**config.mk**
```make
export PLATFORM = asap7
export DESIGN_NAME = uart_rx_ctrl
export DESIGN_NICKNAME = d
export VERILOG_FILES = /design/src/rtl/uart_rx_ctrl.sv
export SDC_FILE = /design/constraint.sdc
export NUM_CORES = 1
export LEC_CHECK = 0
export ABC_AREA = 1
export BUFFER_PORTS_ARGS = -buffer_cell BUFx2_ASAP7_75t_R
export CORE_MARGIN = 1
export CORE_UTILIZATION = 40
export CORNER = BC
export DETAILED_ROUTE_END_ITERATION = 10
export PLACE_DENSITY_LB_ADDON = 0.05
export SLEW_MARGIN = 10
export SYNTH_ARGS = -nofsm -noshare
export SYNTH_HDL_FRONTEND = slang
export SYNTH_SLANG_ARGS = --single-unit
```
**constraint.sdc**
```tcl
# times in ps, capacitances in fF
create_clock -name ctl_clk -period 265 [get_ports ctl_clk]
set_input_delay 13.25 -clock ctl_clk [delete_from_list [all_inputs] [get_ports ctl_clk]]
set_output_delay 13.25 -clock ctl_clk [all_outputs]
set_load 10 [all_outputs]
```
**src/rtl/uart_rx_ctrl.sv**
```systemverilog
// Receive-side UART controller: FWFT byte FIFO, error statistics and
// automatic receiver resync after repeated bad frames.
module uart_rx_ctrl #(
  parameter int unsigned WIDTH    = 8,
  parameter int unsigned DEPTH    = 8,
  parameter int unsigned MAX_FAIL = 3,
  parameter int unsigned HOLD_CYC = 32,
  parameter int unsigned IDLE_CYC = 160
) (
  input  logic             ctl_clk,
  input  logic             ctl_rst,
  input  logic [WIDTH-1:0] rx_byte,
  input  logic             rx_done,
  input  logic             rx_fail,
  input  logic             rx_line,
  output logic             rx_hold,
  output logic [WIDTH-1:0] out_data,
  output logic             out_valid,
  input  logic             out_ready,
  input  logic             clr_stat,
  output logic [7:0]       err_cnt,
  output logic [3:0]       resync_cnt,
  output logic             ovf,
  output logic [1:0]       state_o
);

  localparam int unsigned AW = $clog2(DEPTH);
  localparam int unsigned CW = AW + 1;
  localparam int unsigned FW = $clog2(MAX_FAIL + 1);
  localparam int unsigned HW = $clog2(HOLD_CYC + 1);
  localparam int unsigned IW = $clog2(IDLE_CYC + 1);

  typedef enum logic [1:0] {
    RUN       = 2'd0,
    HOLD      = 2'd1,
    WAIT_IDLE = 2'd2
  } state_t;

  state_t           state_q, state_d;
  logic [WIDTH-1:0] mem_q [DEPTH];
  logic [WIDTH-1:0] mem_d [DEPTH];
  logic [AW-1:0]    wr_ptr_q, wr_ptr_d, rd_ptr_q, rd_ptr_d;
  logic [CW-1:0]    count_q, count_d;
  logic [FW-1:0]    fail_run_q, fail_run_d;
  logic [HW-1:0]    hold_cnt_q, hold_cnt_d;
  logic [IW-1:0]    idle_cnt_q, idle_cnt_d;
  logic [7:0]       err_cnt_q, err_cnt_d;
  logic [3:0]       resync_q, resync_d;
  logic             ovf_q, ovf_d;
  logic             pop, push_req, push_ok;

  always_ff @(posedge ctl_clk or posedge ctl_rst) begin
    if (ctl_rst) begin
      state_q    <= RUN;
      for (int unsigned i = 0; i < DEPTH; i++) mem_q[i] <= '0;
      wr_ptr_q   <= '0;
      rd_ptr_q   <= '0;
      count_q    <= '0;
      fail_run_q <= '0;
      hold_cnt_q <= '0;
      idle_cnt_q <= '0;
      err_cnt_q  <= '0;
      resync_q   <= '0;
      ovf_q      <= 1'b0;
    end else begin
      state_q    <= state_d;
      mem_q      <= mem_d;
      wr_ptr_q   <= wr_ptr_d;
      rd_ptr_q   <= rd_ptr_d;
      count_q    <= count_d;
      fail_run_q <= fail_run_d;
      hold_cnt_q <= hold_cnt_d;
      idle_cnt_q <= idle_cnt_d;
      err_cnt_q  <= err_cnt_d;
      resync_q   <= resync_d;
      ovf_q      <= ovf_d;
    end
  end

  always_comb begin
    state_d    = state_q;
    mem_d      = mem_q;
    wr_ptr_d   = wr_ptr_q;
    rd_ptr_d   = rd_ptr_q;
    count_d    = count_q;
    fail_run_d = fail_run_q;
    hold_cnt_d = hold_cnt_q;
    idle_cnt_d = idle_cnt_q;
    err_cnt_d  = err_cnt_q;
    resync_d   = resync_q;
    ovf_d      = ovf_q;

    // A full FIFO still accepts a push when the head leaves in the same cycle.
    pop      = (count_q != '0) && out_ready;
    push_req = (state_q == RUN) && rx_done && !rx_fail;
    push_ok  = push_req && ((count_q != CW'(DEPTH)) || pop);

    if (push_ok) begin
      mem_d[wr_ptr_q] = rx_byte;
      wr_ptr_d        = wr_ptr_q + AW'(1);
    end
    if (pop) rd_ptr_d = rd_ptr_q + AW'(1);
    if (push_ok && !pop)      count_d = count_q + CW'(1);
    else if (!push_ok && pop) count_d = count_q - CW'(1);
    if (push_req && !push_ok) ovf_d = 1'b1;

    unique case (state_q)
      RUN: begin
        if (rx_done && rx_fail) begin
          if (err_cnt_q != 8'hFF) err_cnt_d = err_cnt_q + 8'd1;
          fail_run_d = fail_run_q + FW'(1);
          if (fail_run_q == FW'(MAX_FAIL - 1)) begin
            state_d    = HOLD;
            hold_cnt_d = HW'(HOLD_CYC - 1);
          end
        end else if (rx_done) begin
          fail_run_d = '0;
        end
      end
      HOLD: begin
        if (hold_cnt_q == '0) begin
          state_d    = WAIT_IDLE;
          idle_cnt_d = '0;
        end else begin
          hold_cnt_d = hold_cnt_q - HW'(1);
        end
      end
      WAIT_IDLE: begin
        if (!rx_line) begin
          idle_cnt_d = '0;
        end else if (idle_cnt_q == IW'(IDLE_CYC - 1)) begin
          state_d    = RUN;
          idle_cnt_d = '0;
          fail_run_d = '0;
          if (resync_q != 4'hF) resync_d = resync_q + 4'd1;
        end else begin
          idle_cnt_d = idle_cnt_q + IW'(1);
        end
      end
      default: state_d = RUN;
    endcase

    if (clr_stat) begin
      err_cnt_d = '0;
      resync_d  = '0;
      ovf_d     = 1'b0;
    end
  end

  always_comb begin
    rx_hold    = (state_q != RUN);
    state_o    = state_q;
    out_valid  = (count_q != '0);
    out_data   = mem_q[rd_ptr_q];
    err_cnt    = err_cnt_q;
    resync_cnt = resync_q;
    ovf        = ovf_q;
  end

endmodule

```
==> impl_metrics.env, run 1 <==
export IMPL_path_max_fanout=32
export IMPL_ys_ff_latch=105
export IMPL_firstDrtPassIters=3
export IMPL_ios=40
export IMPL_fin_area_sq_um=97.1
export IMPL_crit_start="rd_ptr_q[0]"
export IMPL_setup_tns_ps=0
export IMPL_die_w_microns=16.6
export IMPL_hold_violations=0
export IMPL_drive_above_1_share_pct=23.6
export IMPL_startpoint_type="register"
export IMPL_r2r_slack_ps=32
export IMPL_route_m4_wl_microns=107
export IMPL_power_switching_share_pct=40.5
export IMPL_track_usage_pct=7.47
export IMPL_synth_adder_area_share_pct=0.154
export IMPL_synth_xor_area_share_pct=3.97
export IMPL_wl_per_cell_microns=1.93
export IMPL_p_comb_share_pct=50.2
export IMPL_clock_fmax_ghz=3.92
export IMPL_io_buffers=39
export IMPL_drv_cap=0
export IMPL_place_area_sq_um=93.0
export IMPL_synthArstFlopShare_pct=100
export IMPL_whs_ps=3.45
export IMPL_core_area_sq_um=208
export IMPL_drc=0
export IMPL_initial_utilization_pct=41.0
export IMPL_dp_slack_ps=34.1
export IMPL_max_slew_margin_pct=55.9
export IMPL_p_sw_mw=1.26
export IMPL_worstRegToRegCells=7
export IMPL_power_mw=3.11
export IMPL_die_y_microns=16.6
export IMPL_cts_tree="built"
export IMPL_synth_compound_area_share_pct=22.5
export IMPL_ctsHtreeMaxLevel=3
export IMPL_crit_path_frequent_cell="AO21x1"
export IMPL_finalSetupViolCount=0
export IMPL_ant_nets=0
export IMPL_synth_comb_area_leader="compound AO/OA/AOI/OAI gates"
export IMPL_critical_path_class="register to output port"
export IMPL_syn_area_sq_um=85.1
export IMPL_crit_family="buffers and inverters"
export IMPL_clk_pin_slew_worst_paths_ps=21
export IMPL_reg2reg_from="count_q[1]"
export IMPL_grt_pass1_wl_microns=2660
export IMPL_reg2reg_to="count_q[2]"
export IMPL_synth_main_ff_cell="DFFASRHQNx1"
export IMPL_pwr_share_clk_pct=12.7
export IMPL_rows=53
export IMPL_grt_pass1_vias=5201
export IMPL_clock_skew_final_ps=3.48
export IMPL_cp_data_arrival_time_ps=242
export IMPL_status="finished clean"
export IMPL_num_antenna_cells=0
export IMPL_irDropWorstVdd_mv=9.15
export IMPL_slew_viol_final=0
export IMPL_first_iter_violations=105
export IMPL_power_frac_seq_pct=37.0
export IMPL_synth_simple_area_share_pct=19.0
export IMPL_grt_max_degree=42
export IMPL_worstPathRequired_ps=252
export IMPL_synth_seq_area_share_pct=46.7
export IMPL_nNetsFinal=757
export IMPL_slowest_delay_ps=53
export IMPL_wl_m3_microns=828
export IMPL_synth_cell_types=33
export IMPL_min_path_type="input pin to asynchronous set/reset pin"
export IMPL_area_sequential_sq_um=39.8
export IMPL_cts_buffers=9
export IMPL_synthToLayoutAreaGrowth_pct=14.1
export IMPL_cts_buffer_depth=2
export IMPL_worstPathCellList="BUFx3 > AO21x1 > AO21x1 > AO21x1 > NAND2x1 > BUFx2"
export IMPL_post_dp_hpwl_microns=1120
export IMPL_rsz0062_at_grt="false"
export IMPL_wl_m2_microns=682
export IMPL_worstMarginPinSlew_ps=141
export IMPL_period_minus_slack_ps=255
export IMPL_power_density_nw_per_um2=32100
export IMPL_yosysWarnings=1
export IMPL_num_vias=5454
export IMPL_multi_input_area_sq_um=38.9
export IMPL_crit_path_end_kind="output port"
export IMPL_fillerInstances=1106
export IMPL_p_leak_nw=46.4
export IMPL_crit_cells=6
export IMPL_fin_ws_ps=10.2
export IMPL_routed_wl_microns=1650
export IMPL_syn_avg_cell_area_sq_um=0.148
export IMPL_overflow=0
export IMPL_post_route_period_util_pct=96.2
export IMPL_root_buffer="BUFx4"
export IMPL_die_area_sq_um=275
export IMPL_endpoint="out_data[6]"
export IMPL_gp_congestion=0.544
export IMPL_clkLatencyLatePin_ps=50
export IMPL_power_internal_mw=1.85
export IMPL_viasPerCell=6.39
export IMPL_clock_sinks=105
export IMPL_synthCells=576
export IMPL_crit_buf_inv=2
export IMPL_critPathSlowestCell="DFFASRHQNx1"
==> logic make-up after synthesis <==
| group | after synthesis |
|---|---|
| AOI/OAI and AO/OA | 199 |
| and+or+nand+nor | 169 |
| DFF | 105 |
| buffers and inverters | 80 |
| xor gates and xnor gates | 21 |
| adders and majority gates | 1 |
| other | 1 |
==> through the flow <==
step                cells  util (%)
floorplan             680         -
global placement      811      44.8
detailed placement    811      44.8
CTS                   852      46.7
global route          853      46.7
finish                853      46.7
==> what timing repair did <==
| item | 4_1_cts | 5_1_grt |
|---|---|---|
| hold endpoints to repair | 113 | 0 |
| endpoints found under the setup margin | 0 | 8 |
| resized for setup | 0 | 2 |
| hold buffers | 25 | 0 |
| setup buffers | 0 | 1 |
==> metal layers <==
layer | track usage [%] | up-vias | share of wire (%)
M6 | 0 | 0 | 0
M4 | 2.15 | 24 | 6.5
M1 | - | 2115 | -
M3 | 15.4 | 220 | 50
M2 | 17.5 | 3095 | 41
M5 | 1.33 | 0 | 1.6
M7 | 0 | - | 0
==> power by group through the flow <==
stage | registers, mW | clock network, mW | logic [mW]
after floorplan | 1.13 | 0 | 1.43
after CTS | 1.15 | 0.405 | 1.57
after detailed placement | 1.17 | 0 | 1.55
after global routing | 1.17 | 0.420 | 1.63
final | 1.15 | 0.397 | 1.56
after global placement | 1.17 | 0 | 1.55
==> how the worst min path moves through the flow <==
stage / from / to / slack, ps / cells past startpoint
floorplan: rx_byte[2] / mem_q[10] / 16 / 1
global placement: idle_cnt_q[2] / idle_cnt_q[2] / 37 / 1
detailed placement: idle_cnt_q[2] / idle_cnt_q[2] / 38 / 1
CTS: rx_byte[7] / mem_q[55] / 4 / 4
global route: rx_line / state_o[1] / 4 / 5
finish: ctl_rst / err_cnt[4] / 3 / 3
==> flip-flops by register name (all words and copies together), names as in the netlist <==
register	count
state_o	2
resync_cnt	4
idle_cnt_q	8
err_cnt	8
mem_q	64
hold_cnt_q	6
count_q	4
ovf	1
rd_ptr_q	3
fail_run_q	2
wr_ptr_q	3
==> cell type report <==
class / count / area share, %
inverter: 49 / 2.33
timing repair buffer: 82 / 6.57
clock buffer: 16 / 2.22
sequential: 105 / 41.0
tap: 106 / 3.18
tie: 105 / 4.73
multi-input combinational: 390 / 40.0
==> cells in the mapped netlist, types with 2 or more instances <==
cell type / instances / area (sq um)
AO21x2: 19 / 1.94
OAI21x1: 14 / 1.63
DFFASRHQNx1: 105 / 39.8
AND3x1: 14 / 1.22
NOR2x1: 93 / 8.14
NAND2x2: 8 / 1.17
BUFx6f: 11 / 1.60
AND4x1: 2 / 0.204
OA21x2: 5 / 0.510
OAI22x1: 8 / 1.17
AND2x2: 9 / 0.787
NOR2x2: 8 / 1.17
OR4x1: 3 / 0.306
BUFx12f: 6 / 1.57
XNOR2x2: 3 / 0.481
AO21x1: 141 / 12.3
INVx1: 45 / 1.97
BUFx2: 14 / 1.02
NAND3x1: 2 / 0.321
INVx2: 3 / 0.175
AOI21x1: 9 / 1.05
XOR2x2: 17 / 2.73
NAND2x1: 27 / 2.36
==> layout by cell type, fill, tap and decap left out, types with 14 or more instances in the layout <==
cell         synthesis  final
TIEHIx1              1    105
NAND2x1             27     27
AO21x1             141    141
OAI21x1             14     14
AND3x1              14     14
XOR2x2              17     17
INVx1               45     44
NOR2x1              93     93
DFFASRHQNx1        105    105
BUFx2               14     65
BUFx3                0     15
AO21x2              19     19
==> worst min-delay path, stage by stage <==
cell and delay [ps]:
BUFx2 10, BUFx2 13, INVx2 49
Note: power is estimated with default switching activity, not from simulation.
==> inputs of run 2 (changes only) <==
==> constraint.sdc (replaced) <==
# times in ps, capacitances in fF
create_clock -name ctl_clk -period 230 [get_ports ctl_clk]
set_input_delay 11.5 -clock ctl_clk [delete_from_list [all_inputs] [get_ports ctl_clk]]
set_output_delay 11.5 -clock ctl_clk [all_outputs]
set_load 10 [all_outputs]
==> run 2 against run 1 <==
The flow now finishes with violations (setup timing). Clock-buffer cell count down 4. Critical path depth up 1. Flip-flop and latch count unchanged. Sequential share of layout area down 1.2 points. Combinational power up 32%. Register-to-register slack worse by 20 ps. Cell count up 2.5%. Largest cell class unchanged. Total power up 21%. Routed wire length up 2.8%. Die area unchanged. Utilization up 1.4 points. Via count up 3.8%.
==> impl_metrics.env, run 2 (same netlist as run 1, synthesis figures left out) <==
export IMPL_cts_buffers=9
export IMPL_cts_tree="built"
export IMPL_min_path_type="input pin to register"
export IMPL_postLayoutCoreUtil_pct=48.1
export IMPL_initial_utilization_pct=41.0
export IMPL_clock_sinks=105
export IMPL_crit_path_end_kind="output port"
export IMPL_viasPerCell=6.48
export IMPL_drc=0
export IMPL_synthToLayoutAreaGrowth_pct=17.5
export IMPL_die_w_microns=16.6
export IMPL_rsz0062_at_grt="true"
export IMPL_failed_checks="setup timing"
export IMPL_critical_path_class="register to output port"
export IMPL_grt_pass1_wl_microns=2720
export IMPL_rows=53
export IMPL_clk_pin_slew_worst_paths_ps=22
export IMPL_die_area_sq_um=275
export IMPL_cts_buffer_depth=2
export IMPL_crit_start="rd_ptr_q[0]"
export IMPL_ant_nets=0
export IMPL_gp_congestion=0.526
export IMPL_die_y_microns=16.6
export IMPL_grt_pass1_vias=5144
export IMPL_min_from="rx_byte[1]"
export IMPL_grt_max_degree=35
export IMPL_ios=40
export IMPL_reg2reg_from="count_q[1]"
export IMPL_io_buffers=39
export IMPL_placed_cells=821
export IMPL_layout_commonest_cell="AO21x1"
export IMPL_worstPathRequired_ps=219
export IMPL_finalSetupViolCount=2
export IMPL_instances_no_fill=874
export IMPL_startpoint_type="register"
export IMPL_max_slew_margin_pct=63.5
export IMPL_p_leak_nw=49.3
export IMPL_worstMarginPinSlew_ps=117
export IMPL_path_max_fanout=9
export IMPL_post_dp_hpwl_microns=1120
export IMPL_clock_fmax_ghz=4.30
export IMPL_largest_register="mem_q"
export IMPL_largest_reg_flops=64
export IMPL_ctsHtreeMaxLevel=3
export IMPL_cp_data_arrival_time_ps=221
export IMPL_fin_ws_ps=-2.44
export IMPL_hold_violations=0
export IMPL_core_area_sq_um=208
export IMPL_dp_slack_ps=16.5
export IMPL_status="complete, but fails checks"
export IMPL_drv_cap=0
export IMPL_clock_skew_final_ps=3.40
export IMPL_irDropWorstVdd_mv=13.7
export IMPL_clkLatencyLatePin_ps=50
export IMPL_num_antenna_cells=0
export IMPL_firstDrtPassIters=3
export IMPL_slew_viol_final=0
export IMPL_fillerInstances=1099
export IMPL_num_vias=5661
export IMPL_power_density_nw_per_um2=37700
export IMPL_final_cell_mix="AO21x1, DFFASRHQNx1, TIEHIx1, NOR2x1, BUFx2"
export IMPL_period_minus_slack_ps=232
export IMPL_root_buffer="BUFx4"
export IMPL_track_usage_pct=7.67
export IMPL_first_iter_violations=181
export IMPL_wl_per_cell_microns=1.93
export IMPL_drive_above_1_share_pct=25.8
export IMPL_nNetsFinal=778
export IMPL_overflow=0
export IMPL_post_route_period_util_pct=101
export IMPL_routed_wl_microns=1690
[run 2: cell types whose count changed in the layout (fill, tap and decap cells not counted), moves of 3 or more]
cell    delta
BUFx8      -3
BUFx6f    +21
BUFx2      -6
INVx3      +3
BUFx3      +5
[run 2: cell type report]
| cell class | instances | area (sq um) | share of cell area, % |
|---|---|---|---|
| tap | 106 | 3.09 | 3.09 |
| inverter | 49 | 2.27 | 2.27 |
| multi-input combinational | 390 | 38.9 | 38.8 |
| timing repair buffer | 103 | 9.71 | 9.71 |
| clock buffer | 12 | 1.40 | 1.40 |
| tie | 105 | 4.59 | 4.59 |
| clock inverter | 4 | 0.306 | 0.306 |
| sequential | 105 | 39.8 | 39.8 |
[run 2: report_power, final]
group / total, mW / switching (mW) / internal [mW]
Sequential: 1.31 / 0.244 / 1.07
Clock: 0.395 / 0.237 / 0.158
Combinational: 2.06 / 1.04 / 1.02
Total: 3.77 / 1.52 / 2.25
[run 2: routing by layer]
| metal | routed length, microns | vias to the layer above | GRT usage [%] |
|---|---|---|---|
| M2 | 754 | 3295 | 19.3 |
| M6 | 0 | 0 | 0 |
| M4 | 94 | 25 | 1.65 |
| M5 | 26 | 0 | 1.73 |
| M3 | 816 | 185 | 14.8 |
| M1 | - | 2156 | - |
| M7 | 0 | - | 0 |
[run 2: path summary, 6_finish.rpt]
kind	to	slack (ps)	cells past startpoint
min in group asynchronous	mem_q[25]	9	4
worst min-delay path	mem_q[9]	3	4
max in group asynchronous	mem_q[36]	150	5
worst max register to register	mem_q[33]	12	9
worst min register to register	idle_cnt_q[2]	39	1
worst max-delay path	out_data[3]	-2	7
[run 2: timing repair]
item | 4_1_cts | 5_1_grt
setup buffers | 7 | 0
endpoints found under the hold margin | 107 | 0
pin swaps | 3 | 4
hold buffers | 27 | 0
endpoints found under the setup margin | 8 | 8
gates cloned | 3 | 0
gates resized for setup | 41 | 1
[run 2: through the flow]
step | hold slack [ps] | TNS (ps) | total power, mW | cell area [sq um]
global placement | 37.1 | 0 | 3.17 | 94.3
floorplan | 14.4 | -12.4 | 2.95 | 89.7
finish | 3.28 | -3.02 | 3.77 | 100
global route | 1.33 | -70.6 | 3.90 | 100
CTS | 1.79 | -7.25 | 3.78 | 100
detailed placement | 36.5 | 0 | 3.18 | 94.3
[run 2: critical path: stages, from the launching register on]
cell	delay [ps]
DFFASRHQNx1	49
BUFx3	22
BUFx12f	15
AO21x1	15
AO21x1	16
AO21x1	16
NAND2x1	14
BUFx6f	19
==> inputs of run 3 (changes only) <==
--- a/config.mk
+++ b/config.mk
@@ -8,10 +8,10 @@
 export ABC_AREA = 1
 export BUFFER_PORTS_ARGS = -buffer_cell BUFx2_ASAP7_75t_R
 export CORE_MARGIN = 1
-export CORE_UTILIZATION = 40
+export CORE_UTILIZATION = 45
 export CORNER = BC
 export DETAILED_ROUTE_END_ITERATION = 10
-export PLACE_DENSITY_LB_ADDON = 0.05
+export PLACE_DENSITY = 0.75
 export SLEW_MARGIN = 10
 export SYNTH_ARGS = -nofsm -noshare
 export SYNTH_HDL_FRONTEND = slang
==> run 3 against run 2 <==
The run now ends clean. Sequential power about the same. Sequential share of layout area up 0.74 points. Clock power down 2%. First-iteration DRC count down 29%. Combinational power down 4%. Flip-flop and latch count unchanged. Fmax up 1.5%. Utilization up 4.9 points. Die area down 9.8%. Critical path type unchanged. Critical endpoint is now out_data[2].
==> impl_metrics.env, run 3 (same netlist as run 1, synthesis figures left out) <==
export IMPL_slew_viol_final=0
export IMPL_drv_cap=0
export IMPL_nNetsFinal=764
export IMPL_crit_start="rd_ptr_q[0]"
export IMPL_cts_tree="built"
export IMPL_drc=0
export IMPL_cp_data_arrival_time_ps=218
export IMPL_ctsHtreeMaxLevel=3
export IMPL_rsz0062_at_grt="true"
export IMPL_drive_above_1_share_pct=24.4
export IMPL_fillerInstances=908
export IMPL_rows=50
export IMPL_irDropWorstVdd_mv=15.4
export IMPL_clock_fmax_ghz=4.37
export IMPL_die_y_microns=15.8
export IMPL_crit_path_end_kind="output port"
export IMPL_multi_input_area_sq_um=38.9
export IMPL_max_slew_margin_pct=67.0
export IMPL_root_buffer="BUFx4"
export IMPL_setup_tns_ps=0
export IMPL_hold_violations=0
export IMPL_post_dp_hpwl_microns=1110
export IMPL_core_area_sq_um=185
export IMPL_io_buffers=39
export IMPL_path_max_fanout=34
export IMPL_grt_pass1_wl_microns=2560
export IMPL_route_m4_wl_microns=142
export IMPL_cts_setup_buffers=0
export IMPL_place_area_sq_um=93.7
export IMPL_gp_congestion=0.569
export IMPL_dp_slack_ps=15.3
export IMPL_wl_m2_microns=581
export IMPL_critical_path_class="register to output port"
export IMPL_largest_register="mem_q"
export IMPL_period_minus_slack_ps=229
export IMPL_startpoint_type="register"
export IMPL_ant_nets=0
export IMPL_slowest_delay_ps=51
export IMPL_min_path_type="input pin to asynchronous set/reset pin"
export IMPL_finalSetupViolCount=0
export IMPL_critPathSlowestCell="DFFASRHQNx1"
export IMPL_fin_ws_ps=0.954
export IMPL_area_sequential_sq_um=39.8
export IMPL_synthToLayoutAreaGrowth_pct=15.3
export IMPL_worstPathCellList="BUFx10 > AO21x1 > AO21x1 > AO21x1 > NAND2x1 > BUFx6f"
export IMPL_die_w_microns=15.8
export IMPL_overflow=0
export IMPL_crit_path_frequent_cell="AO21x1"
export IMPL_die_area_sq_um=248
export IMPL_num_antenna_cells=0
export IMPL_worstPathRequired_ps=219
export IMPL_track_usage_pct=7.95
export IMPL_clk_pin_slew_worst_paths_ps=23
export IMPL_grt_pass1_vias=5279
export IMPL_post_route_period_util_pct=99.6
export IMPL_status="finished clean"
export IMPL_cts_buffer_depth=2
export IMPL_reg2reg_from="state_o[1]"
export IMPL_clock_skew_final_ps=3.63
export IMPL_p_leak_nw=47.8
export IMPL_wl_per_cell_microns=1.85
export IMPL_final_cell_mix="AO21x1, DFFASRHQNx1, TIEHIx1, NOR2x1, BUFx2"
export IMPL_fin_area_sq_um=98.2
export IMPL_initial_utilization_pct=46.0
export IMPL_wl_m3_microns=830
export IMPL_whs_ps=3.94
export IMPL_viasPerCell=6.54
export IMPL_largest_reg_flops=64
export IMPL_worstMarginPinSlew_ps=105
export IMPL_routed_wl_microns=1570
export IMPL_cts_buffers=9
export IMPL_grt_max_degree=42
export IMPL_clkLatencyLatePin_ps=50
export IMPL_firstDrtPassIters=3
export IMPL_num_vias=5577
export IMPL_layout_commonest_cell="AO21x1"
export IMPL_first_iter_violations=128
export IMPL_ios=40
export IMPL_clock_sinks=105
export IMPL_power_density_nw_per_um2=37500
-- run 3: cell count changes in the layout (fill, tap and decap cells not counted), sizes merged --
cell and change:
BUF -14, INV -1
-- run 3: worst paths after layout --
path | endpoint | slack [ps] | cells after the start
max in group asynchronous | mem_q[38] | 152 | 5
worst max register to register | mem_q[32] | 11 | 8
min in group ctl_clk | mem_q[51] | 5 | 4
worst min register to register | idle_cnt_q[2] | 39 | 1
worst max-delay path | out_data[2] | 1 | 6
worst min-delay path | err_cnt[3] | 4 | 4
-- run 3: power breakdown --
| group | internal (mW) | switching (mW) |
|---|---|---|
| combinational | 0.957 | 1.02 |
| sequential | 1.07 | 0.247 |
| clock | 0.158 | 0.230 |
| total | 2.18 | 1.50 |
-- run 3: worst max-delay path, delay by kind of cell, from the launching register on --
| family | cells | cell delay [ps] |
|---|---|---|
| AND/OR/NAND/NOR | 1 | 14 |
| AO/OA/AOI/OAI | 3 | 51 |
| flip-flops | 1 | 51 |
| buffers and inverters | 2 | 47 |
-- run 3: layout make-up --
class	instances	area share [%]
tie cells	105	4.68
multi-input cells	390	39.6
inverters	49	2.33
flip-flops and latches	105	40.5
clock buffers	12	1.43
clock inverters	3	0.282
well taps	100	2.97
repair buffers	89	8.21
-- run 3: per-stage QoR --
stage | util, % | total power, mW | instances
2_1_floorplan | - | 2.95 | 680
3_3_place_gp | 50.6 | 3.15 | 812
3_5_place_dp | 50.6 | 3.18 | 812
4_1_cts | 52.8 | 3.63 | 853
5_1_grt | 53.0 | 3.79 | 853
6_report | 53.0 | 3.68 | 853
-- run 3: repair_timing --
item                                    in CTS  in global routing
hold buffers                                25                  0
hold endpoints to repair                   104                  0
endpoints found under the setup margin       8                  8
pin swaps                                    0                  2
gates resized for setup                     21                 13
gates cloned                                 1                  0
-- run 3: routing by layer --
metal / GRT usage (%) / part of all wire (%) / vias to the layer above
M1: - / - / 2127
M2: 17.8 / 37 / 3158
M3: 16.9 / 53 / 274
M4: 2.30 / 9.0 / 18
M5: 1.56 / 1.3 / 0
M6: 0 / 0 / 0
M7: 0 / 0 / -
